## src/rtl/axm_pkg.sv

```systemverilog
`default_nettype none
// ============================================================================
//  Module   : axm_pkg
//  Brief    : Shared types and helpers for the approximate multiplier pipeline:
//             the transaction mode enum and the kept-column mask builder.
//  Revision : 1.0 - initial release
// ============================================================================
package axm_pkg;

  typedef enum logic {
    AXM_EXACT  = 1'b0,
    AXM_APPROX = 1'b1
  } axm_mode_e;

  // Widest product supported (W <= 16).
  localparam int AXM_MAX_PW = 32;

  // Bit c set when product column c survives truncation (c >= keep_col).
  function automatic logic [AXM_MAX_PW-1:0] axm_col_mask(input int w, input int keep_col);
    logic [AXM_MAX_PW-1:0] m;
    m = '0;
    for (int c = 0; c < AXM_MAX_PW; c++) begin
      if ((c < 2 * w) && (c >= keep_col)) m[c] = 1'b1;
    end
    return m;
  endfunction

endpackage
`default_nettype wire

```

## src/rtl/axm_pp_trunc.sv

```systemverilog
`default_nettype none
// ============================================================================
//  Module   : axm_pp_trunc
//  Brief    : Combinational partial-product generator. Produces the shifted
//             high product (x[W-1:L]*y << L) and the sum of the L low
//             partial-product rows, with columns below KEEP_COL dropped when
//             approx=1. Optional macro AXM_MUL_PIPE_ERR_STAT_EN adds the exact
//             x*y output used by the error statistics.
//  Revision : 1.0 - initial release
// ============================================================================
module axm_pp_trunc
  import axm_pkg::*;
#(
  parameter int W        = 8,
  parameter int L        = 4,
  parameter int KEEP_COL = W - 1
) (
  input  logic [W-1:0]   x,
  input  logic [W-1:0]   y,
  input  logic           approx,
  output logic [2*W-1:0] hi_prod,
  output logic [2*W-1:0] lo_sum
`ifdef AXM_MUL_PIPE_ERR_STAT_EN
  ,
  output logic [2*W-1:0] exact_prod
`endif
);

  localparam logic [AXM_MAX_PW-1:0] FULL_MASK = axm_col_mask(W, KEEP_COL);
  localparam logic [2*W-1:0]        COL_MASK  = FULL_MASK[2*W-1:0];

  logic [2*W-1:0] row_mask;
  logic [2*W-1:0] row;

  // Upper x bits are multiplied exactly; shifting x right by L and back keeps
  // the L = W case legal without a zero-width slice.
  assign hi_prod = ({{W{1'b0}}, (x >> L)} * {{W{1'b0}}, y}) << L;

`ifdef AXM_MUL_PIPE_ERR_STAT_EN
  assign exact_prod = {{W{1'b0}}, x} * {{W{1'b0}}, y};
`endif

  // Sum the low rows; in exact mode the mask is all-ones so hi+lo == x*y.
  always_comb begin
    row_mask = approx ? COL_MASK : {(2*W){1'b1}};
    row      = '0;
    lo_sum   = '0;
    for (int i = 0; i < L; i++) begin
      row    = {{W{1'b0}}, (y & {W{x[i]}})} << i;
      lo_sum = lo_sum + (row & row_mask);
    end
  end

endmodule
`default_nettype wire

```

## src/rtl/axm_mul_pipe.sv

```systemverilog
`default_nettype none
// ============================================================================
//  Module   : axm_mul_pipe
//  Brief    : Two-stage valid/ready multiplier with exact and approximate
//             (low-column truncated) modes. S1 holds high product and low sum,
//             S2 holds the final product. Optional macro
//             AXM_MUL_PIPE_ERR_STAT_EN adds saturating op/error counters.
//  Revision : 1.0 - initial release
// ============================================================================
module axm_mul_pipe
  import axm_pkg::*;
#(
  parameter int W        = 8,
  parameter int L        = 4,
  parameter int KEEP_COL = W - 1,
  parameter int ERR_W    = 32
) (
  input  logic           clk,
  input  logic           rst_n,
  input  logic           in_valid,
  output logic           in_ready,
  input  logic [W-1:0]   x,
  input  logic [W-1:0]   y,
  input  logic           in_mode,
  output logic           out_valid,
  input  logic           out_ready,
  output logic [2*W-1:0] z,
  output logic           z_mode
`ifdef AXM_MUL_PIPE_ERR_STAT_EN
  ,
  input  logic             stat_clr,
  output logic [ERR_W-1:0] op_cnt,
  output logic [ERR_W-1:0] err_acc
`endif
);

  logic           s1_valid_q, s1_valid_d;
  logic [2*W-1:0] s1_hi_q, s1_hi_d;
  logic [2*W-1:0] s1_lo_q, s1_lo_d;
  axm_mode_e      s1_mode_q, s1_mode_d;
  logic           s2_valid_q, s2_valid_d;
  logic [2*W-1:0] s2_z_q, s2_z_d;
  axm_mode_e      s2_mode_q, s2_mode_d;

  logic           s1_adv;
  logic           in_fire;
  logic [2*W-1:0] pp_hi;
  logic [2*W-1:0] pp_lo;

  // S1 may move into S2 whenever S2 is empty or being drained this cycle.
  assign s1_adv    = !s2_valid_q | out_ready;
  assign in_ready  = !s1_valid_q | s1_adv;
  assign in_fire   = in_valid & in_ready;
  assign out_valid = s2_valid_q;
  assign z         = s2_z_q;
  assign z_mode    = s2_mode_q;

`ifdef AXM_MUL_PIPE_ERR_STAT_EN
  logic [2*W-1:0] pp_exact;
  logic [2*W-1:0] s1_exact_q, s1_exact_d;
  logic [2*W-1:0] s2_exact_q, s2_exact_d;
`endif

  axm_pp_trunc #(
    .W        (W),
    .L        (L),
    .KEEP_COL (KEEP_COL)
  ) u_pp (
    .x          (x),
    .y          (y),
    .approx     (in_mode),
    .hi_prod    (pp_hi),
    .lo_sum     (pp_lo)
`ifdef AXM_MUL_PIPE_ERR_STAT_EN
    ,
    .exact_prod (pp_exact)
`endif
  );

  // Next-state for both pipeline stages; data only moves on a transfer.
  always_comb begin
    s1_valid_d = s1_valid_q;
    s1_hi_d    = s1_hi_q;
    s1_lo_d    = s1_lo_q;
    s1_mode_d  = s1_mode_q;
    s2_valid_d = s2_valid_q;
    s2_z_d     = s2_z_q;
    s2_mode_d  = s2_mode_q;
`ifdef AXM_MUL_PIPE_ERR_STAT_EN
    s1_exact_d = s1_exact_q;
    s2_exact_d = s2_exact_q;
`endif
    if (in_ready) s1_valid_d = in_valid;
    if (in_fire) begin
      s1_hi_d   = pp_hi;
      s1_lo_d   = pp_lo;
      s1_mode_d = axm_mode_e'(in_mode);
`ifdef AXM_MUL_PIPE_ERR_STAT_EN
      s1_exact_d = pp_exact;
`endif
    end
    if (s1_adv) s2_valid_d = s1_valid_q;
    if (s1_adv && s1_valid_q) begin
      s2_z_d    = s1_hi_q + s1_lo_q;
      s2_mode_d = s1_mode_q;
`ifdef AXM_MUL_PIPE_ERR_STAT_EN
      s2_exact_d = s1_exact_q;
`endif
    end
  end

  // Pipeline registers; reset empties both stages and zeroes the output.
  always_ff @(posedge clk or negedge rst_n) begin
    if (!rst_n) begin
      s1_valid_q <= 1'b0;
      s1_hi_q    <= '0;
      s1_lo_q    <= '0;
      s1_mode_q  <= AXM_EXACT;
      s2_valid_q <= 1'b0;
      s2_z_q     <= '0;
      s2_mode_q  <= AXM_EXACT;
`ifdef AXM_MUL_PIPE_ERR_STAT_EN
      s1_exact_q <= '0;
      s2_exact_q <= '0;
`endif
    end else begin
      s1_valid_q <= s1_valid_d;
      s1_hi_q    <= s1_hi_d;
      s1_lo_q    <= s1_lo_d;
      s1_mode_q  <= s1_mode_d;
      s2_valid_q <= s2_valid_d;
      s2_z_q     <= s2_z_d;
      s2_mode_q  <= s2_mode_d;
`ifdef AXM_MUL_PIPE_ERR_STAT_EN
      s1_exact_q <= s1_exact_d;
      s2_exact_q <= s2_exact_d;
`endif
    end
  end

`ifdef AXM_MUL_PIPE_ERR_STAT_EN
  // Accumulator is wide enough to catch a carry out of either operand.
  localparam int SW = ((ERR_W > 2 * W) ? ERR_W : 2 * W) + 1;
  localparam logic [ERR_W-1:0] CNT_ONE = ERR_W'(1);

  logic [ERR_W-1:0] op_cnt_q, op_cnt_d;
  logic [ERR_W-1:0] err_acc_q, err_acc_d;
  logic [2*W-1:0]   err_diff;
  logic [SW-1:0]    acc_sum;
  logic             out_fire;

  assign out_fire = s2_valid_q & out_ready;
  assign err_diff = s2_exact_q - s2_z_q;
  assign op_cnt   = op_cnt_q;
  assign err_acc  = err_acc_q;

  // Saturating statistics over approximate transfers; clear wins over update.
  always_comb begin
    op_cnt_d  = op_cnt_q;
    err_acc_d = err_acc_q;
    acc_sum   = {{(SW - ERR_W){1'b0}}, err_acc_q} + {{(SW - 2 * W){1'b0}}, err_diff};
    if (stat_clr) begin
      op_cnt_d  = '0;
      err_acc_d = '0;
    end else if (out_fire && (s2_mode_q == AXM_APPROX)) begin
      if (op_cnt_q != {ERR_W{1'b1}}) op_cnt_d = op_cnt_q + CNT_ONE;
      err_acc_d = (|acc_sum[SW-1:ERR_W]) ? {ERR_W{1'b1}} : acc_sum[ERR_W-1:0];
    end
  end

  // Statistics registers.
  always_ff @(posedge clk or negedge rst_n) begin
    if (!rst_n) begin
      op_cnt_q  <= '0;
      err_acc_q <= '0;
    end else begin
      op_cnt_q  <= op_cnt_d;
      err_acc_q <= err_acc_d;
    end
  end
`endif

endmodule
`default_nettype wire
```

## config.mk

```make
export PLATFORM = asap7
export DESIGN_NAME = axm_mul_pipe
export DESIGN_NICKNAME = d
export VERILOG_FILES = /design/src/rtl/axm_pkg.sv /design/src/rtl/axm_pp_trunc.sv /design/src/rtl/axm_mul_pipe.sv
export SDC_FILE = /design/constraint.sdc
export NUM_CORES = 1
export LEC_CHECK = 0
export ABC_AREA = 1
export BUFFER_PORTS_ARGS = -buffer_cell BUFx3_ASAP7_75t_R
export CORE_MARGIN = 1.2
export CORE_UTILIZATION = 50
export CORNER = BC
export DETAILED_ROUTE_END_ITERATION = 8
export PLACE_DENSITY = 0.72
export SLEW_MARGIN = 20
export SYNTH_ARGS = -nofsm -noshare
export SYNTH_HDL_FRONTEND = slang
export SYNTH_HIERARCHICAL = 1
export SYNTH_MINIMUM_KEEP_SIZE = 0
export SYNTH_SLANG_ARGS = --single-unit
```

## constraint.sdc

```tcl
# times in ps, capacitances in fF
create_clock -name clk -period 400 [get_ports clk]
set_input_delay 20 -clock clk [delete_from_list [all_inputs] [get_ports clk]]
set_output_delay 20 -clock clk [all_outputs]
set_load 0.5 [all_outputs]
```

## asap7_excerpts/config.mk

```make
# Some lines of asap7/config.mk
# A value set with ?= is a default, which the design's own settings replace.
export DONT_USE_CELLS          = *x1p*_ASAP7* *xp*_ASAP7*
export DONT_USE_CELLS          += SDF* ICG*
export PLACE_DENSITY ?= 0.60
export MIN_ROUTING_LAYER       ?= M2
export MIN_CLK_ROUTING_LAYER   ?= M4
export MAX_ROUTING_LAYER       ?= M7
```

## asap7_excerpts/tech.lef

```lef
# Some lines of asap7/lef/asap7_tech_1x_201209.lef
LAYER M1
  TYPE ROUTING ;
  DIRECTION VERTICAL ;
  PITCH 0.036 ;
  WIDTH 0.018 ;
END M1
LAYER M2
  TYPE ROUTING ;
  DIRECTION HORIZONTAL ;
  WIDTH 0.018 ;
  PITCH 0.045 0.036 ;
END M2
LAYER M3
  TYPE ROUTING ;
  DIRECTION VERTICAL ;
  PITCH 0.036 ;
  WIDTH 0.018 ;
END M3
LAYER M4
  TYPE ROUTING ;
  DIRECTION HORIZONTAL ;
  PITCH 0.048 ;
  WIDTH 0.024 ;
END M4
LAYER M5
  TYPE ROUTING ;
  DIRECTION VERTICAL ;
  PITCH 0.048 ;
  WIDTH 0.024 ;
END M5
LAYER M6
  TYPE ROUTING ;
  DIRECTION HORIZONTAL ;
  PITCH 0.064 ;
  WIDTH 0.032 ;
END M6
LAYER M7
  TYPE ROUTING ;
  DIRECTION VERTICAL ;
  PITCH 0.064 ;
  WIDTH 0.032 ;
  TYPE ROUTING ;
  DIRECTION VERTICAL ;
END M7
# Some lines of asap7/lef/asap7sc7p5t_28_R_1x_220121a.lef
SITE asap7sc7p5t
  CLASS CORE ;
  SIZE 0.054 BY 0.270 ;
END asap7sc7p5t
```

## asap7_excerpts/setRC.tcl

```tcl
# Some lines of asap7/setRC.tcl
# kohm/um and fF/um, for estimates until the routed wires are extracted.
set_layer_rc -layer M2 -resistance 4.62311E-02 -capacitance 1.84542E-01
set_layer_rc -layer M3 -resistance 3.63251E-02 -capacitance 1.53955E-01
set_layer_rc -layer M4 -resistance 2.03083E-02 -capacitance 1.89434E-01
set_layer_rc -layer M5 -resistance 1.93005E-02 -capacitance 1.71593E-01
set_layer_rc -layer M6 -resistance 1.18619E-02 -capacitance 1.76146E-01
set_layer_rc -layer M7 -resistance 1.25311E-02 -capacitance 1.47030E-01
set_wire_rc -signal -resistance 3.23151E-02 -capacitance 1.73323E-01
set_wire_rc -clock -resistance 5.13971E-02 -capacitance 1.44549E-01
```

## asap7_excerpts/cells.lib

```liberty
/* An excerpt, not the whole library; the values are those that the flow read. Cells: for some kinds
   of gate, the type with the most instances after synthesis of run 1. Some cells of the worst setup
   path after layout of run 1 are included. Delay tables are given for some arcs of that path, cut
   to the rows and columns near its slews and loads. Units and nominal conditions, the same in each
   file, are given once. Everything else is left out. */
/* asap7/lib/NLDM/asap7sc7p5t_INVBUF_RVT_FF_nldm_220122.lib.gz */
library (asap7sc7p5t_INVBUF_RVT_FF_nldm_211120) {
  delay_model : table_lookup;
  capacitive_load_unit (1,ff);
  leakage_power_unit : "1pW";
  time_unit : "1ps";
  voltage_unit : "1V";
  input_threshold_pct_fall : 50;
  input_threshold_pct_rise : 50;
  nom_temperature : 0;
  nom_voltage : 0.77;
  output_threshold_pct_fall : 50;
  output_threshold_pct_rise : 50;
  slew_lower_threshold_pct_fall : 10;
  slew_lower_threshold_pct_rise : 10;
  slew_upper_threshold_pct_fall : 90;
  slew_upper_threshold_pct_rise : 90;
  operating_conditions (PVT_0P77V_0C) {
    process : 1;
    temperature : 0;
    voltage : 0.77;
  }
  lu_table_template (delay_template_7x7_x1) {
    variable_1 : input_net_transition;
    variable_2 : total_output_net_capacitance;
  }
  cell (BUFx2_ASAP7_75t_R) {
    area : 0.0729;
    pin (Y) {
      direction : output;
      function : "A";
      timing () {
        related_pin : "A";
        timing_sense : positive_unate;
        timing_type : combinational;
        cell_rise (delay_template_7x7_x1) {
          index_1 ("5, 10, 20");
          index_2 ("1.44, 2.88");
          values ( \
            "12.833, 15.1458", \
            "14.375, 16.6819", \
            "17.1077, 19.4002" \
          );
        }
      }
    }
    pin (A) {
      direction : input;
      capacitance : 0.577042;
    }
  }
  cell (INVx1_ASAP7_75t_R) {
    area : 0.04374;
    leakage_power () {
      value : 32.6162;
    }
    pin (Y) {
      direction : output;
      function : "!A";
    }
    pin (A) {
      direction : input;
      capacitance : 0.683716;
    }
  }
}
/* asap7/lib/NLDM/asap7sc7p5t_SIMPLE_RVT_FF_nldm_211120.lib.gz */
library (asap7sc7p5t_SIMPLE_RVT_FF_nldm_250407) {
  lu_table_template (delay_template_7x7) {
    variable_1 : input_net_transition;
    variable_2 : total_output_net_capacitance;
  }
  cell (AND2x2_ASAP7_75t_R) {
    area : 0.08748;
    pin (Y) {
      direction : output;
      function : "(A * B)";
      timing () {
        related_pin : "A";
        timing_sense : positive_unate;
        timing_type : combinational;
        cell_fall (delay_template_7x7) {
          index_1 ("20, 40");
          index_2 ("1.44, 2.88, 5.76");
          values ( \
            "19.8157, 22.0731, 25.917", \
            "25.0816, 27.4386, 31.3662" \
          );
        }
      }
    }
    pin (A) {
      direction : input;
      capacitance : 0.565527;
    }
    pin (B) {
      direction : input;
      capacitance : 0.577011;
    }
  }
  cell (FAx1_ASAP7_75t_R) {
    area : 0.20412;
    pin (CON) {
      direction : output;
      function : "(!A * !B) + (!A * !CI) + (!B * !CI)";
    }
    pin (SN) {
      direction : output;
      function : "(A * B * !CI) + (A * !B * CI) + (!A * B * CI) + (!A * !B * !CI)";
      timing () {
        related_pin : "A";
        timing_sense : non_unate;
        timing_type : combinational;
        cell_fall (delay_template_7x7) {
          index_1 ("5, 10, 20");
          index_2 ("1.44, 2.88, 5.76");
          values ( \
            "35.9573, 53.8866, 89.5446", \
            "37.3191, 55.275, 90.941", \
            "39.719, 57.7367, 93.4378" \
          );
        }
      }
    }
    pin (A) {
      direction : input;
      capacitance : 2.04328;
    }
    pin (B) {
      direction : input;
      capacitance : 2.24198;
    }
    pin (CI) {
      direction : input;
      capacitance : 1.65129;
    }
  }
  cell (NAND2x1_ASAP7_75t_R) {
    area : 0.08748;
    cell_leakage_power : 73.0228;
    leakage_power () {
      value : 73.0228;
    }
    pin (Y) {
      direction : output;
      function : "(!A) + (!B)";
    }
    pin (A) {
      direction : input;
      capacitance : 1.07898;
    }
    pin (B) {
      direction : input;
      capacitance : 1.08055;
    }
  }
  cell (NOR2x1_ASAP7_75t_R) {
    area : 0.08748;
    cell_leakage_power : 45.8729;
    leakage_power () {
      value : 45.8729;
    }
    pin (Y) {
      direction : output;
      function : "(!A * !B)";
    }
    pin (A) {
      direction : input;
      capacitance : 1.08944;
    }
    pin (B) {
      direction : input;
      capacitance : 1.10419;
    }
  }
  cell (XOR2x2_ASAP7_75t_R) {
    area : 0.16038;
    pin (Y) {
      direction : output;
      function : "(A * !B) + (!A * B)";
      timing () {
        related_pin : "A";
        timing_sense : non_unate;
        timing_type : combinational;
        cell_rise (delay_template_7x7) {
          index_1 ("5, 10, 20, 40");
          index_2 ("1.44, 2.88");
          values ( \
            "23.4709, 26.0977", \
            "24.9618, 27.5928", \
            "27.5547, 30.1879", \
            "31.3886, 34.001" \
          );
        }
      }
    }
    pin (A) {
      direction : input;
      capacitance : 0.995826;
    }
    pin (B) {
      direction : input;
      capacitance : 1.08174;
    }
  }
}
/* asap7/lib/NLDM/asap7sc7p5t_SEQ_RVT_FF_nldm_220123.lib */
library (asap7sc7p5t_SEQ_RVT_FF_nldm_220123) {
  cell (DFFASRHQNx1_ASAP7_75t_R) {
    area : 0.37908;
    leakage_power () {
      value : 190.671;
    }
    pin (QN) {
      direction : output;
      function : "IQN";
    }
    pin (CLK) {
      direction : input;
      capacitance : 0.503152;
    }
    pin (D) {
      direction : input;
      capacitance : 0.623429;
    }
    pin (RESETN) {
      direction : input;
      capacitance : 0.802909;
    }
    pin (SETN) {
      direction : input;
      capacitance : 1.16446;
    }
    ff (IQN,IQNN) {
      clear : "!SETN";
      clocked_on : "CLK";
      next_state : "!D";
      preset : "!RESETN";
    }
  }
}
```

# [After elaboration in Yosys (flattened, before gate mapping)]
# Index checks and enable logic that the tools add are counted.
[classes] add_sub_neg=4 n_mul=1 muxes=1 bitwise=11 reduce_logical=3
[op_table] cell="$add 16x16->16" n=4
[op_table] cell="$and 8x8->8" n=4
[op_table] cell="$and 10x16->16" n=1
[op_table] cell="$and 11x16->16" n=1
[op_table] cell="$and 8x16->16" n=1
[op_table] cell="$and 9x16->16" n=1
[op_table] cell="$mul 4x8->12" n=1
[op_table] cell="$mux 7" n=1
[op_table] cell="$logic_not 1->1" n=2
[op_table] cell="$or 1x1->1" n=2
[op_table] cell="$and 1x1->1" n=1
[op_table] cell="$logic_and 1x1->1" n=1
[totals] ff_bits=48 input_bits=21

# [Longest topological paths before layout]
# Gate-level depths: netlist of run 1.
[depth] depth_word=5 mapped_depth=17 ltp_nobuf=16

# [Hierarchy]
# The synthesis of run 1 kept the hierarchy.
[modules_own_cells] module="axm_mul_pipe" instances=1 cells_each=398 area_per_inst_um2=54.340 seq_area_each_um2=19.712
[modules_own_cells] module="axm_pp_trunc" instances=1 cells_each=298 area_per_inst_um2=32.134 seq_area_each_um2=0.000

# [Worst setup path before layout of run 1]
# OpenSTA, ideal clock, no wires.
[synth_path] path_type="input-to-reg" startpoint="input port y[1]" endpoint="register s1_hi_q[14]" arrival_ps=358.5 slack_ps=26.8 path_stages=15 cell_sequence="BUFx4f -> AND2x2 -> FAx1 -> INVx1 -> FAx1 -> FAx1 -> INVx1 -> NAND2x1 -> AO21x1 -> AO21x1 -> AND2x2 -> AO21x1 -> XOR2x1 -> AND3x1 -> AO21x1"
[synth_via] elab_chain_len=1
[synth_lines] element="from (decl)" line_no="axm_mul_pipe.sv:23" source="input logic [W-1:0] y,"
[synth_lines] element="$mul 4x8->12" line_no="axm_pp_trunc.sv:37" source="assign hi_prod = ({{W{1'b0}}, (x >> L)} * {{W{1'b0}}, y}) << L;"
[synth_lines] element="named net pp_hi[14]" line_no="axm_mul_pipe.sv:47" source="logic [2*W-1:0] pp_hi;"
[synth_lines] element="to (signal assigned)" line_no="axm_mul_pipe.sv:128" source="s1_hi_q <= s1_hi_d;"
[synth_lines] element="to (decl)" line_no="axm_mul_pipe.sv:38" source="logic [2*W-1:0] s1_hi_q, s1_hi_d;"
# The timed path passes the listed nets, and every way through them passes these cells.
# A chain may end at the register's enable or synchronous reset.

# [Worst setup path in the final report of run 1]
[layout_path] startpoint="input port in_mode" endpoint="register s1_lo_q[10]"
[layout_via] elab_chain_len=5
[layout_lines] element="from (decl)" line_no="axm_mul_pipe.sv:24" source="input logic in_mode,"
[layout_lines] element="$mux 7 (*)" line_no="axm_pp_trunc.sv:45" source="row_mask = approx ? COL_MASK : {(2*W){1'b1}};"
[layout_lines] element="$and 8x16->16 or $and 9x16->16 (tied branches)" line_no="axm_pp_trunc.sv:50" source="lo_sum = lo_sum + (row & row_mask);"
[layout_lines] element="$add 16x16->16 (2 in a row)" line_no="axm_pp_trunc.sv:50"
[layout_lines] element="$add 16x16->16 (*)" line_no="axm_pp_trunc.sv:50"
[layout_lines] element="named net pp_lo[10]" line_no="axm_mul_pipe.sv:48" source="logic [2*W-1:0] pp_lo;"
[layout_lines] element="to (signal assigned)" line_no="axm_mul_pipe.sv:129" source="s1_lo_q <= s1_lo_d;"
[layout_lines] element="to (decl)" line_no="axm_mul_pipe.sv:39" source="logic [2*W-1:0] s1_lo_q, s1_lo_d;"
# The timed path passes the listed nets; every way through them passes the cells marked *.

# [Cells and area after synthesis of run 1, for the excerpt's cell types]
[synth_cells_by_type] cell="INVx1" n=95 area_um2=4.155
[synth_cells_by_type] cell="NAND2x1" n=88 area_um2=7.698
[synth_cells_by_type] cell="NOR2x1" n=63 area_um2=5.511
[synth_cells_by_type] cell="DFFASRHQNx1" n=52 area_um2=19.712
[synth_cells_by_type] cell="XOR2x2" n=46 area_um2=7.377
[synth_cells_by_type] cell="AND2x2" n=40 area_um2=3.499
[synth_cells_by_type] cell="FAx1" n=21 area_um2=4.287
[synth_cells_by_type] cell="BUFx2" n=20 area_um2=1.458
[synth_cells_by_type] cell="other types (27)" n=271 area_um2=32.776
[synth_cells_by_type] cell="total" n=696 area_um2=86.474

# [Worst setup path after layout of run 1, arc by arc]
# Loads are pin plus wire capacitance. Wire resistance can move a delay away from a plain table lookup.
[layout_path_start] path_type="input-to-reg" port_arrival_ps=20.0
[layout_path_arcs] cell="BUFx2" arc="A to Y" edges="rise to rise" wire_delay_in_ps=0.0 input_transition_ps=0.1 fanout=1 output_load_fF=0.63 cell_delay_ps=10.0 t_out_ps=30.1
[layout_path_arcs] cell="BUFx2" arc="A to Y" edges="rise to rise" wire_delay_in_ps=0.0 input_transition_ps=5.2 fanout=1 output_load_fF=0.74 cell_delay_ps=11.8 t_out_ps=41.9
[layout_path_arcs] cell="BUFx3" arc="A to Y" edges="rise to rise" wire_delay_in_ps=0.1 input_transition_ps=5.5 fanout=3 output_load_fF=2.81 cell_delay_ps=13.2 t_out_ps=55.1
[layout_path_arcs] cell="INVx1" arc="A to Y" edges="rise to fall" wire_delay_in_ps=0.3 input_transition_ps=9.1 fanout=6 output_load_fF=3.98 cell_delay_ps=13.4 t_out_ps=68.8
[layout_path_arcs] cell="AND2x2" arc="A to Y" edges="fall to fall" wire_delay_in_ps=0.4 input_transition_ps=22.4 fanout=2 output_load_fF=2.40 cell_delay_ps=21.9 t_out_ps=91.1
[layout_path_arcs] cell="NAND2x1" arc="B to Y" edges="fall to rise" wire_delay_in_ps=0.2 input_transition_ps=10.0 fanout=2 output_load_fF=2.50 cell_delay_ps=12.7 t_out_ps=104.1
[layout_path_arcs] cell="XOR2x2" arc="A to Y" edges="rise to rise" wire_delay_in_ps=0.3 input_transition_ps=22.4 fanout=1 output_load_fF=0.96 cell_delay_ps=27.1 t_out_ps=131.5
[layout_path_arcs] cell="XOR2x2" arc="A to Y" edges="rise to rise" wire_delay_in_ps=0.1 input_transition_ps=7.6 fanout=1 output_load_fF=2.23 cell_delay_ps=25.6 t_out_ps=157.1
[layout_path_arcs] cell="FAx1" arc="A to SN" edges="rise to fall" wire_delay_in_ps=0.2 input_transition_ps=11.5 fanout=2 output_load_fF=2.34 cell_delay_ps=48.5 t_out_ps=205.8
[layout_path_arcs] cell="NAND2x1" arc="A to Y" edges="fall to rise" wire_delay_in_ps=0.3 input_transition_ps=50.2 fanout=1 output_load_fF=1.70 cell_delay_ps=22.4 t_out_ps=228.4
[layout_path_arcs] cell="FAx1" arc="CI to CON" edges="rise to fall" wire_delay_in_ps=0.1 input_transition_ps=24.3 fanout=3 output_load_fF=4.50 cell_delay_ps=32.4 t_out_ps=260.9
[layout_path_arcs] cell="FAx1" arc="A to CON" edges="fall to rise" wire_delay_in_ps=0.3 input_transition_ps=52.1 fanout=1 output_load_fF=0.72 cell_delay_ps=23.3 t_out_ps=284.5
[layout_path_arcs] cell="INVx1" arc="A to Y" edges="rise to fall" wire_delay_in_ps=0.0 input_transition_ps=38.7 fanout=2 output_load_fF=2.47 cell_delay_ps=16.8 t_out_ps=301.3
[layout_path_arcs] cell="AOI21x1" arc="A1 to Y" edges="fall to rise" wire_delay_in_ps=0.1 input_transition_ps=21.4 fanout=1 output_load_fF=0.76 cell_delay_ps=9.8 t_out_ps=311.2
[layout_path_arcs] cell="MAJx2" arc="A to Y" edges="rise to rise" wire_delay_in_ps=0.1 input_transition_ps=11.3 fanout=2 output_load_fF=2.07 cell_delay_ps=19.7 t_out_ps=330.9
[layout_path_arcs] cell="AOI21x1" arc="B to Y" edges="rise to fall" wire_delay_in_ps=0.1 input_transition_ps=11.9 fanout=2 output_load_fF=2.39 cell_delay_ps=10.3 t_out_ps=341.3
[layout_path_arcs] cell="OAI21x1" arc="A2 to Y" edges="fall to rise" wire_delay_in_ps=0.2 input_transition_ps=18.3 fanout=1 output_load_fF=1.76 cell_delay_ps=13.3 t_out_ps=354.8
[layout_path_arcs] cell="XOR2x1" arc="A to Y" edges="rise to rise" wire_delay_in_ps=0.1 input_transition_ps=17.2 fanout=1 output_load_fF=0.64 cell_delay_ps=15.8 t_out_ps=370.8
[layout_path_arcs] cell="OA21x2" arc="A1 to Y" edges="rise to rise" wire_delay_in_ps=0.0 input_transition_ps=11.5 fanout=1 output_load_fF=0.66 cell_delay_ps=16.3 t_out_ps=387.1
[layout_capture] arrival_ps=387.1 required_ps=432.2 slack_ps=45.1

==> qor.txt, run 1 <==
Max Root-Sink Buffers -> 2
gp weighted congestion -> 0.527
max_cap viols -> 0
WP data arrival -> 387 ps
Ys Warns -> 33
GRT Total Usage -> 6.85%
via count -> 5,192
outcome -> complete, no violations
worst hold path type -> in2async
Mapped Cells -> 696
final worst slack -> 45.1 ps
cts bufs inserted -> 5
Resize count post-CTS -> 0
peak supply drop -> 3.81 mV
Post-Route Setup TNS -> 0 ps
PortBufs -> 39
Max Clock Skew -> 4.21 ps
pwr dens -> 13,200 nW/um^2
Routed Antenna Nets -> 0
largest net degree at the start of global routing -> 57
critical path required time -> 432 ps
nets -> 807
WL/cell -> 1.50 microns
setup bufs post-CTS -> 0
H-tree Lvls -> 2
CP Launch Type -> primary input
Pins Over Slew Limit -> 0
Netlist Area Pre-Place -> 86.5 sq um
#FFs+latches synth -> 52
Iter 0 DRT Violations -> 83
post-DR vias/cell -> 6.02
Die Ht -> 15.6 microns
DRC viols -> 0
vias in the first global route -> 5,105
hpwl dp -> 1110 microns
Overflow after GRT -> 0
# IOs -> 40
Initial Util -> 51.1%
drt first pass iters -> 2
Leak -> 55.6 nW
Layout area overhead -> 6.31%
Clk Latency, worst-skew pair -> 45 ps
Final Setup Violations -> 0
hold_buf cts -> 5
core footprint -> 169 sq um
first-pass GRT wire length -> 2280 microns
Critical R2R Launch -> out_valid
Yosys cell types -> 35
Pwr Total -> 1.22 mW
TritonCTS Sinks -> 52
mean post-synth cell area -> 0.124 sq um
Main synth FF type -> DFFASRHQNx1
Final Critical Period -> 355 ps
Slew HR -> 57.7%
Final Hold Fails -> 0
FP Rows -> 48
n_diodes -> 0
Period Utilization, post-route -> 88.7%
Worst Tran Pin Value -> 135 ps
TritonCTS clock tree -> built
sequential-to-total area share from yosys stat -> 22.8%
Post-synth ARST share -> 100%
pre-CTS setup slack -> 21.1 ps
fmax -> 2.82 GHz
die area -> 242 sq um
crit path launch -> in_mode
DIE WIDTH -> 15.6 microns
WS Path Type -> in2reg
Critical Path Fanout Max -> 6
Worst Hold Margin -> 0.605 ps
CTS root buf -> BUFx4
RSZ-0062 raised after global routing -> false
CP endpoint kind -> flop
share of cells above drive strength 1 -> 31.6%
register clock-pin slew on the reported worst setup and hold paths -> 21 ps
WL final -> 1290 microns
==> synthesized netlist by cell type, drive strengths merged, types with 4 or more instances <==
master     number  share of area, %
AND2           41               4.2
AND3           24               2.4
AO21           29               3.0
AOI21          27               3.6
BUF            45               5.6
DFFASRHQN      52                23
FA             21               5.0
INV            99               5.1
MAJ             6              0.91
NAND2         111                13
NAND3           5               1.1
NOR2           74               8.2
NOR3            4              0.74
OA21           33               3.9
OAI21          40               5.4
XNOR2          17               3.2
XOR2           56                11
==> power breakdown <==
part	switching [mW]	internal, mW	leakage (nW)	total [mW]
registers	0.0675	0.256	6.11	0.323
logic	0.414	0.377	49.0	0.791
clock network	0.0659	0.0369	0.554	0.103
==> cell usage in the layout, fill, tap and decap left out, drive strengths merged, types with 27 or more instances in the layout <==
cell type,netlist,final
NAND2,111,111
DFFASRHQN,52,52
AND2,41,41
NOR2,74,74
BUF,45,55
OA21,33,33
OAI21,40,40
AOI21,27,27
AO21,29,29
INV,99,101
TIEHI,1,52
XOR2,56,56
==> registers in the layout, summed over array words and instances (netlist names) <==
| signal | count |
|---|---|
| s1_valid_q | 1 |
| s1_hi_q | 16 |
| out_valid | 1 |
| z_mode | 1 |
| s1_lo_q | 16 |
| z | 16 |
| s1_mode_q | 1 |
==> cell families after synthesis <==
kind of cell / count (synthesis) / share of synthesized area [%]
buffers and inverters: 144 / 10.7
xor gates and xnor gates: 73 / 13.7
DFF: 52 / 22.8
other: 2 / 0.101
and+or+nand+nor: 261 / 29.7
AOI/OAI and AO/OA: 137 / 17.1
adders and majority gates: 27 / 5.87
==> metrics by stage <==
stage / cell area, sq um / utilization, % / instances
after floorplan: 89.0 / - / 754
after global placement: 90.7 / 53.6 / 848
after detailed placement: 90.7 / 53.6 / 848
after CTS: 91.9 / 54.2 / 861
after global routing: 91.9 / 54.3 / 862
final: 91.9 / 54.3 / 862
==> cell type report <==
cell class                 count  area [sq um]
fill                         910          77.4
clock buffer                   6         0.583
sequential                    52          19.7
inverter                      99          4.39
tap                           96          2.80
clock inverter                 2         0.175
multi-input combinational    498          57.4
timing repair buffer          49          4.20
tie                           60          2.62
==> path summary, 6_finish.rpt <==
| check | to | slack (ps) | depth (start not counted) |
|---|---|---|---|
| setup reg to reg | s1_lo_q[12] | 153 | 6 |
| min in group clk | out_valid | 0.9 | 4 |
| hold reg to reg | out_valid | 38 | 1 |
| setup / recovery | s1_lo_q[10] | 45 | 19 |
| max in group asynchronous | s1_lo_q[11] | 371 | 2 |
| hold / removal | z[12] | 0.6 | 2 |
==> worst max-delay path: stages <==
cell     delay [ps]
BUFx2            10
BUFx2            12
BUFx3            13
INVx1            13
AND2x2           22
NAND2x1          13
XOR2x2           27
XOR2x2           26
FAx1             48
NAND2x1          22
FAx1             32
FAx1             23
INVx1            17
AOI21x1          10
MAJx2            20
AOI21x1          10
OAI21x1          13
XOR2x1           16
OA21x2           16
==> routing by layer <==
metal / global-route usage (%) / up-vias / wire (microns)
M2: 15.6 / 2885 / 519
M3: 14.8 / 143 / 689
M4: 1.21 / 18 / 62
M1: - / 2146 / -
M7: 0 / - / 0
M6: 0 / 0 / 0
M5: 1.48 / 0 / 23
(Power assumes the default switching activity.)
==> inputs of run 2 (changes only) <==
--- a/config.mk
+++ b/config.mk
@@ -12,6 +12,7 @@
 export CORNER = BC
 export DETAILED_ROUTE_END_ITERATION = 8
 export PLACE_DENSITY = 0.72
+export RECOVER_POWER = 50
 export SLEW_MARGIN = 20
 export SYNTH_ARGS = -nofsm -noshare
 export SYNTH_HDL_FRONTEND = slang
==> run 2 against run 1 <==
Effect of this change:
- critical path depth did not move
- utilization down 0.069 points
- final area shrank 0.13%
- worst hold slack better by 0.25 ps
- clock skew unchanged
- power down 0.38%
- cell count stayed put
- global-route usage unchanged
- non-clock buffer count unchanged
- maximum frequency stayed put
- flip-flop and latch count unchanged
- largest power group unchanged
- highest routed layer unchanged
==> qor.txt, run 2 (synthesized netlist as in run 1, its figures left out) <==
Clk Latency, worst-skew pair -> 45 ps (about the same)
Leak -> 55.5 nW (-0.30%)
crit-path leading delay family -> adder cells
most frequent cells in the layout -> INVx1 (95), NAND2x1 (88), NOR2x1 (63)
Pwr Total -> 1.21 mW (-0.38%)
WP data arrival -> 387 ps (about the same)
n_diodes -> 0 (unchanged)
H-tree Lvls -> 2 (unchanged)
FP Rows -> 48 (unchanged)
first-pass GRT wire length -> 2280 microns (unchanged)
DIE WIDTH -> 15.6 microns (unchanged)
Critical Path Fanout Max -> 6 (unchanged)
WS Path Type -> in2reg
pwr dens -> 13,200 nW/um^2 (-0.26%)
die area -> 242 sq um (unchanged)
crit path buf inv count -> 5 (unchanged)
nets -> 807 (unchanged)
core footprint -> 169 sq um (unchanged)
worst hold stages -> 4
setup bufs post-CTS -> 0 (unchanged)
WL/cell -> 1.50 microns (unchanged)
crit path launch -> in_mode
register clock-pin slew on the reported worst setup and hold paths -> 24 ps (+2 ps)
WL final -> 1290 microns (unchanged)
PortBufs -> 39 (unchanged)
CP cell instances -> BUFx2, BUFx2, BUFx3, INVx1, AND2x2, NAND2x1, XOR2x2, XOR2x2, FAx1, NAND2x1, FAx1, FAx1, INVx1, AOI21x1, MAJx2, AOI21x1, OAI21x1, XOR2x1, OA21x2
Final Critical Period -> 355 ps (unchanged)
fmax -> 2.82 GHz (unchanged)
Final Non-Filler Cells -> 862 (unchanged)
final worst slack -> 45.1 ps (unchanged)
Routed Antenna Nets -> 0 (unchanged)
DRC viols -> 0 (unchanged)
Post-Route Setup TNS -> 0 ps (unchanged)
Layout area overhead -> 6.17%
cts bufs inserted -> 5 (unchanged)
Max Root-Sink Buffers -> 2 (unchanged)
gp weighted congestion -> 0.527 (unchanged)
critical path required time -> 432 ps (about the same)
Reg2Reg Depth -> 6 (unchanged)
Period Utilization, post-route -> 88.7% (unchanged)
Slew HR -> 47.4% (-10 points)
# IOs -> 40 (unchanged)
post-layout util -> 54.2% (-0.069 points)
peak supply drop -> 3.80 mV (-0.18%)
Resize count post-CTS -> 0 (unchanged)
commonest non-fill, non-tap cell in the layout -> INVx1
hold_buf cts -> 5 (unchanged)
Pins Over Slew Limit -> 0 (unchanged)
Final Hold Fails -> 0 (unchanged)
Critical R2R Launch -> out_valid
Final Setup Violations -> 0 (unchanged)
share of cells above drive strength 1 -> 31.6% (unchanged)
Max Clock Skew -> 4.21 ps (unchanged)
TritonCTS Sinks -> 52 (unchanged)
most used cell, CP -> FAx1
via count -> 5,190 (-0.039%)
worst hold path type -> in2reg
RSZ-0062 raised after global routing -> false
largest net degree at the start of global routing -> 57 (unchanged)
Worst Tran Pin Value -> 168 ps (+32.9 ps)
max incr delay on CP -> 48 ps (about the same)
Slowest cell on crit path -> FAx1
Die Ht -> 15.6 microns (unchanged)
CP endpoint kind -> flop
Iter 0 DRT Violations -> 83 (unchanged)
drt first pass iters -> 2 (unchanged)
outcome -> complete, no violations
GRT Total Usage -> 6.85% (unchanged)
WP depth -> 19 (unchanged)
Worst Hold Launch -> out_ready
max_cap viols -> 0 (unchanged)
CTS root buf -> BUFx4
Overflow after GRT -> 0 (unchanged)
placed cells -> 848 (unchanged)
Initial Util -> 51.1% (unchanged)
TritonCTS clock tree -> built
hpwl dp -> 1110 microns (unchanged)
post-DR vias/cell -> 6.02 (about the same)
vias in the first global route -> 5,105 (unchanged)
CP Launch Type -> primary input
pre-CTS setup slack -> 21.1 ps (unchanged)
-- run 2: cell count changes in the layout (fill, tap and decap cells not counted) --
cell   before  now
BUFx2       7   15
BUFx3      43   35
-- run 2: layout make-up --
class	count	area, sq um
Sequential cell	52	19.7
Tie cell	60	2.62
Clock buffer	6	0.583
Inverter	99	4.39
Timing Repair Buffer	49	4.08
Tap cell	96	2.80
Multi-Input combinational cell	498	57.4
Fill cell	911	77.6
Clock inverter	2	0.175
-- run 2: metrics by stage --
stage / hold slack, ps / cell area [sq um]
floorplan: 3.10 / 89.0
global placement: 27.6 / 90.7
finish: 0.859 / 91.8
CTS: 0.230 / 91.9
detailed placement: 28.1 / 90.7
global route: 0.107 / 91.8
-- run 2: per-layer routing --
layer	vias to the layer above	GRT usage (%)	share of wire [%]	wire [microns]
M7	-	0	0	0
M6	0	0	0	0
M5	0	1.48	1.8	23
M4	18	1.21	4.7	61
M3	143	14.8	53	689
M2	2883	15.6	40	521
M1	2146	-	-	-
-- run 2: report_power, final --
group | internal, mW | leakage [nW] | total (mW) | switching [mW]
Sequential | 0.256 | 6.11 | 0.323 | 0.0675
Clock | 0.0369 | 0.554 | 0.103 | 0.0659
Combinational | 0.373 | 48.8 | 0.786 | 0.413
-- run 2: final timing paths --
| kind | to | slack, ps |
|---|---|---|
| max | s1_lo_q[10] | 45 |
| min | out_valid | 0.9 |
| max reg2reg | s1_lo_q[12] | 153 |
| min reg2reg | out_valid | 38 |
| max in group asynchronous | s1_lo_q[11] | 350 |
| min in group asynchronous | z[12] | 17 |
-- run 2: worst min-delay path, delay by kind of cell --
| kind | cells | cell delay (ps) |
|---|---|---|
| AO/OA/AOI/OAI | 1 | 6 |
| buffers and inverters | 3 | 34 |
==> inputs of run 3 (changes only) <==
--- a/config.mk
+++ b/config.mk
@@ -7,6 +7,7 @@
 export LEC_CHECK = 0
 export ABC_AREA = 1
 export BUFFER_PORTS_ARGS = -buffer_cell BUFx3_ASAP7_75t_R
+export CORE_ASPECT_RATIO = 1.1
 export CORE_MARGIN = 1.2
 export CORE_UTILIZATION = 50
 export CORNER = BC
==> run 3 against run 2 <==
Effect of this change:
- worst hold slack improved by 1.8 ps
- wire length decreased by 0.77%
- critical path type unchanged
- critical endpoint unchanged
- largest cell class unchanged
- first-iteration DRC count up 46%
- final area barely moved
==> qor.txt, run 3 (synthesized netlist as in run 1, its figures left out) <==
Fillers -> 933 (+2.4%)
H-tree Lvls -> 2 (unchanged)
# IOs -> 40 (unchanged)
Period Utilization, post-route -> 87.0% (-1.8 points)
WL final -> 1280 microns (-0.77%)
Final Hold Fails -> 0 (unchanged)
Max Root-Sink Buffers -> 2 (unchanged)
WS Path Type -> in2reg
DIE WIDTH -> 14.9 microns (-3.9%)
Final Critical Period -> 348 ps (-7.08 ps)
first-pass GRT wire length -> 2230 microns (-2.2%)
Worst Tran Pin Value -> 179 ps (+10.7 ps)
peak supply drop -> 3.13 mV (-18%)
Die Ht -> 16.2 microns (+4.1%)
outcome -> complete, no violations
Resize count post-CTS -> 0 (unchanged)
setup bufs post-CTS -> 0 (unchanged)
WL/cell -> 1.49 microns (-1.0%)
most frequent cells in the layout -> INVx1 (95), NAND2x1 (88), NOR2x1 (63)
fmax -> 2.87 GHz (+2.0%)
nets -> 807 (unchanged)
n_diodes -> 0 (unchanged)
post-DR vias/cell -> 6.01 (-0.19%)
Initial Util -> 51.4% (+0.29 points)
register clock-pin slew on the reported worst setup and hold paths -> 22 ps (-2 ps)
CP cell instances -> BUFx2, BUFx3, INVx1, AND2x2, NAND2x1, XOR2x2, XOR2x2, FAx1, NAND2x1, FAx1, FAx1, INVx1, AOI21x1, MAJx2, AOI21x1, OAI21x1, XOR2x1, OA21x2
largest net degree at the start of global routing -> 53 (-7.0%)
Layout area overhead -> 6.19% (about the same)
Max Clock Skew -> 3.16 ps (-1.05 ps)
Slowest cell on crit path -> FAx1
worst hold path type -> in2reg
cts bufs inserted -> 5 (unchanged)
TritonCTS clock tree -> built
PortBufs -> 39 (unchanged)
die area -> 242 sq um (about the same)
critical path required time -> 431 ps (about the same)
CTS root buf -> BUFx4
hpwl dp -> 1110 microns (-0.50%)
Routed Antenna Nets -> 0 (unchanged)
max_cap viols -> 0 (unchanged)
WP data arrival -> 379 ps (-8 ps)
Pins Over Slew Limit -> 0 (unchanged)
RSZ-0062 raised after global routing -> false
CP Launch Type -> primary input
Critical Path Fanout Max -> 7 (+1)
FP Rows -> 50 (+4.2%)
Overflow after GRT -> 0 (unchanged)
TritonCTS Sinks -> 52 (unchanged)
drt first pass iters -> 4 (+2)
gp weighted congestion -> 0.525 (-0.36%)
Post-Route Setup TNS -> 0 ps (unchanged)
post-layout util -> 54.5% (+0.32 points)
Final Setup Violations -> 0 (unchanged)
Leak -> 55.4 nW (about the same)
GRT Total Usage -> 6.76% (-0.087 points)
max incr delay on CP -> 48 ps (about the same)
pwr dens -> 13,100 nW/um^2 (-1.1%)
share of cells above drive strength 1 -> 31.4% (-0.18 points)
via count -> 5,192 (+0.039%)
CP endpoint kind -> flop
core footprint -> 168 sq um (-0.57%)
commonest non-fill, non-tap cell in the layout -> INVx1
Iter 0 DRT Violations -> 121 (+46%)
most used cell, CP -> FAx1
Clk Latency, worst-skew pair -> 44 ps (about the same)
DRC viols -> 0 (unchanged)
Slew HR -> 44.1% (-3.4 points)
vias in the first global route -> 4,964 (-2.8%)
==> run 3: cell types whose count changed in the layout (fill, tap and decap cells not counted), sizes merged <==
cell and delta:
INV -1, BUF -1
==> run 3: per-layer routing <==
metal	GRT usage, %	wire length, microns	vias up
M1	-	-	2142
M2	15.7	538	2901
M3	14.6	680	136
M4	0.982	47	13
M5	1.37	18	0
M6	0	0	0
M7	0	0	-
==> run 3: per-stage QoR <==
step / setup WS [ps] / instance area, sq um / hold slack (ps) / std cells / power (mW)
after floorplan: 26.8 / 89.0 / 3.10 / 754 / 1.06
after global placement: 26.9 / 91.0 / 27.5 / 853 / 1.12
after detailed placement: 18.7 / 91.0 / 27.8 / 853 / 1.12
after CTS: 53.2 / 91.9 / 1.44 / 864 / 1.21
after global routing: 38.9 / 91.8 / 1.63 / 864 / 1.25
final: 52.2 / 91.8 / 2.64 / 864 / 1.20
==> run 3: worst paths after layout <==
kind | slack [ps] | depth (start not counted) | endpoint | start
max | 52 | 18 | s1_lo_q[10] | in_mode
min | 3 | 3 | s1_mode_q | in_mode
max reg2reg | 130 | 6 | s1_mode_q | out_valid
min reg2reg | 41 | 1 | out_valid | s1_valid_q
max in group asynchronous | 343 | 2 | s1_hi_q[3] | rst_n
min in group asynchronous | 18 | 2 | z[14] | rst_n
==> run 3: cell type report <==
class / instances / area [sq um] / share of cell area (%)
sequential: 52 / 19.7 / 21.5
multi-input combinational: 498 / 57.4 / 62.6
tap: 100 / 2.92 / 3.18
inverter: 99 / 4.39 / 4.78
timing repair buffer: 49 / 4.16 / 4.53
tie: 60 / 2.62 / 2.86
clock inverter: 1 / 0.0729 / 0.0794
clock buffer: 5 / 0.510 / 0.556
==> run 3: power breakdown <==
| group | internal [mW] | switching, mW |
|---|---|---|
| Clock | 0.0317 | 0.0596 |
| Combinational | 0.373 | 0.411 |
| Sequential | 0.256 | 0.0680 |
==> run 3: worst max-delay path, delay by kind of cell <==
family          cells  cell delay (ps)
simple gates        3               59
compound gates      4               49
xor+xnor            3               68
buf+inv             4               56
fa+ha+maj           4              125
==> run 3: repair_timing <==
item	4_1_cts	5_1_grt
hold buffers	5	0
setup endpoints to repair	0	0
hold endpoints to repair	55	0
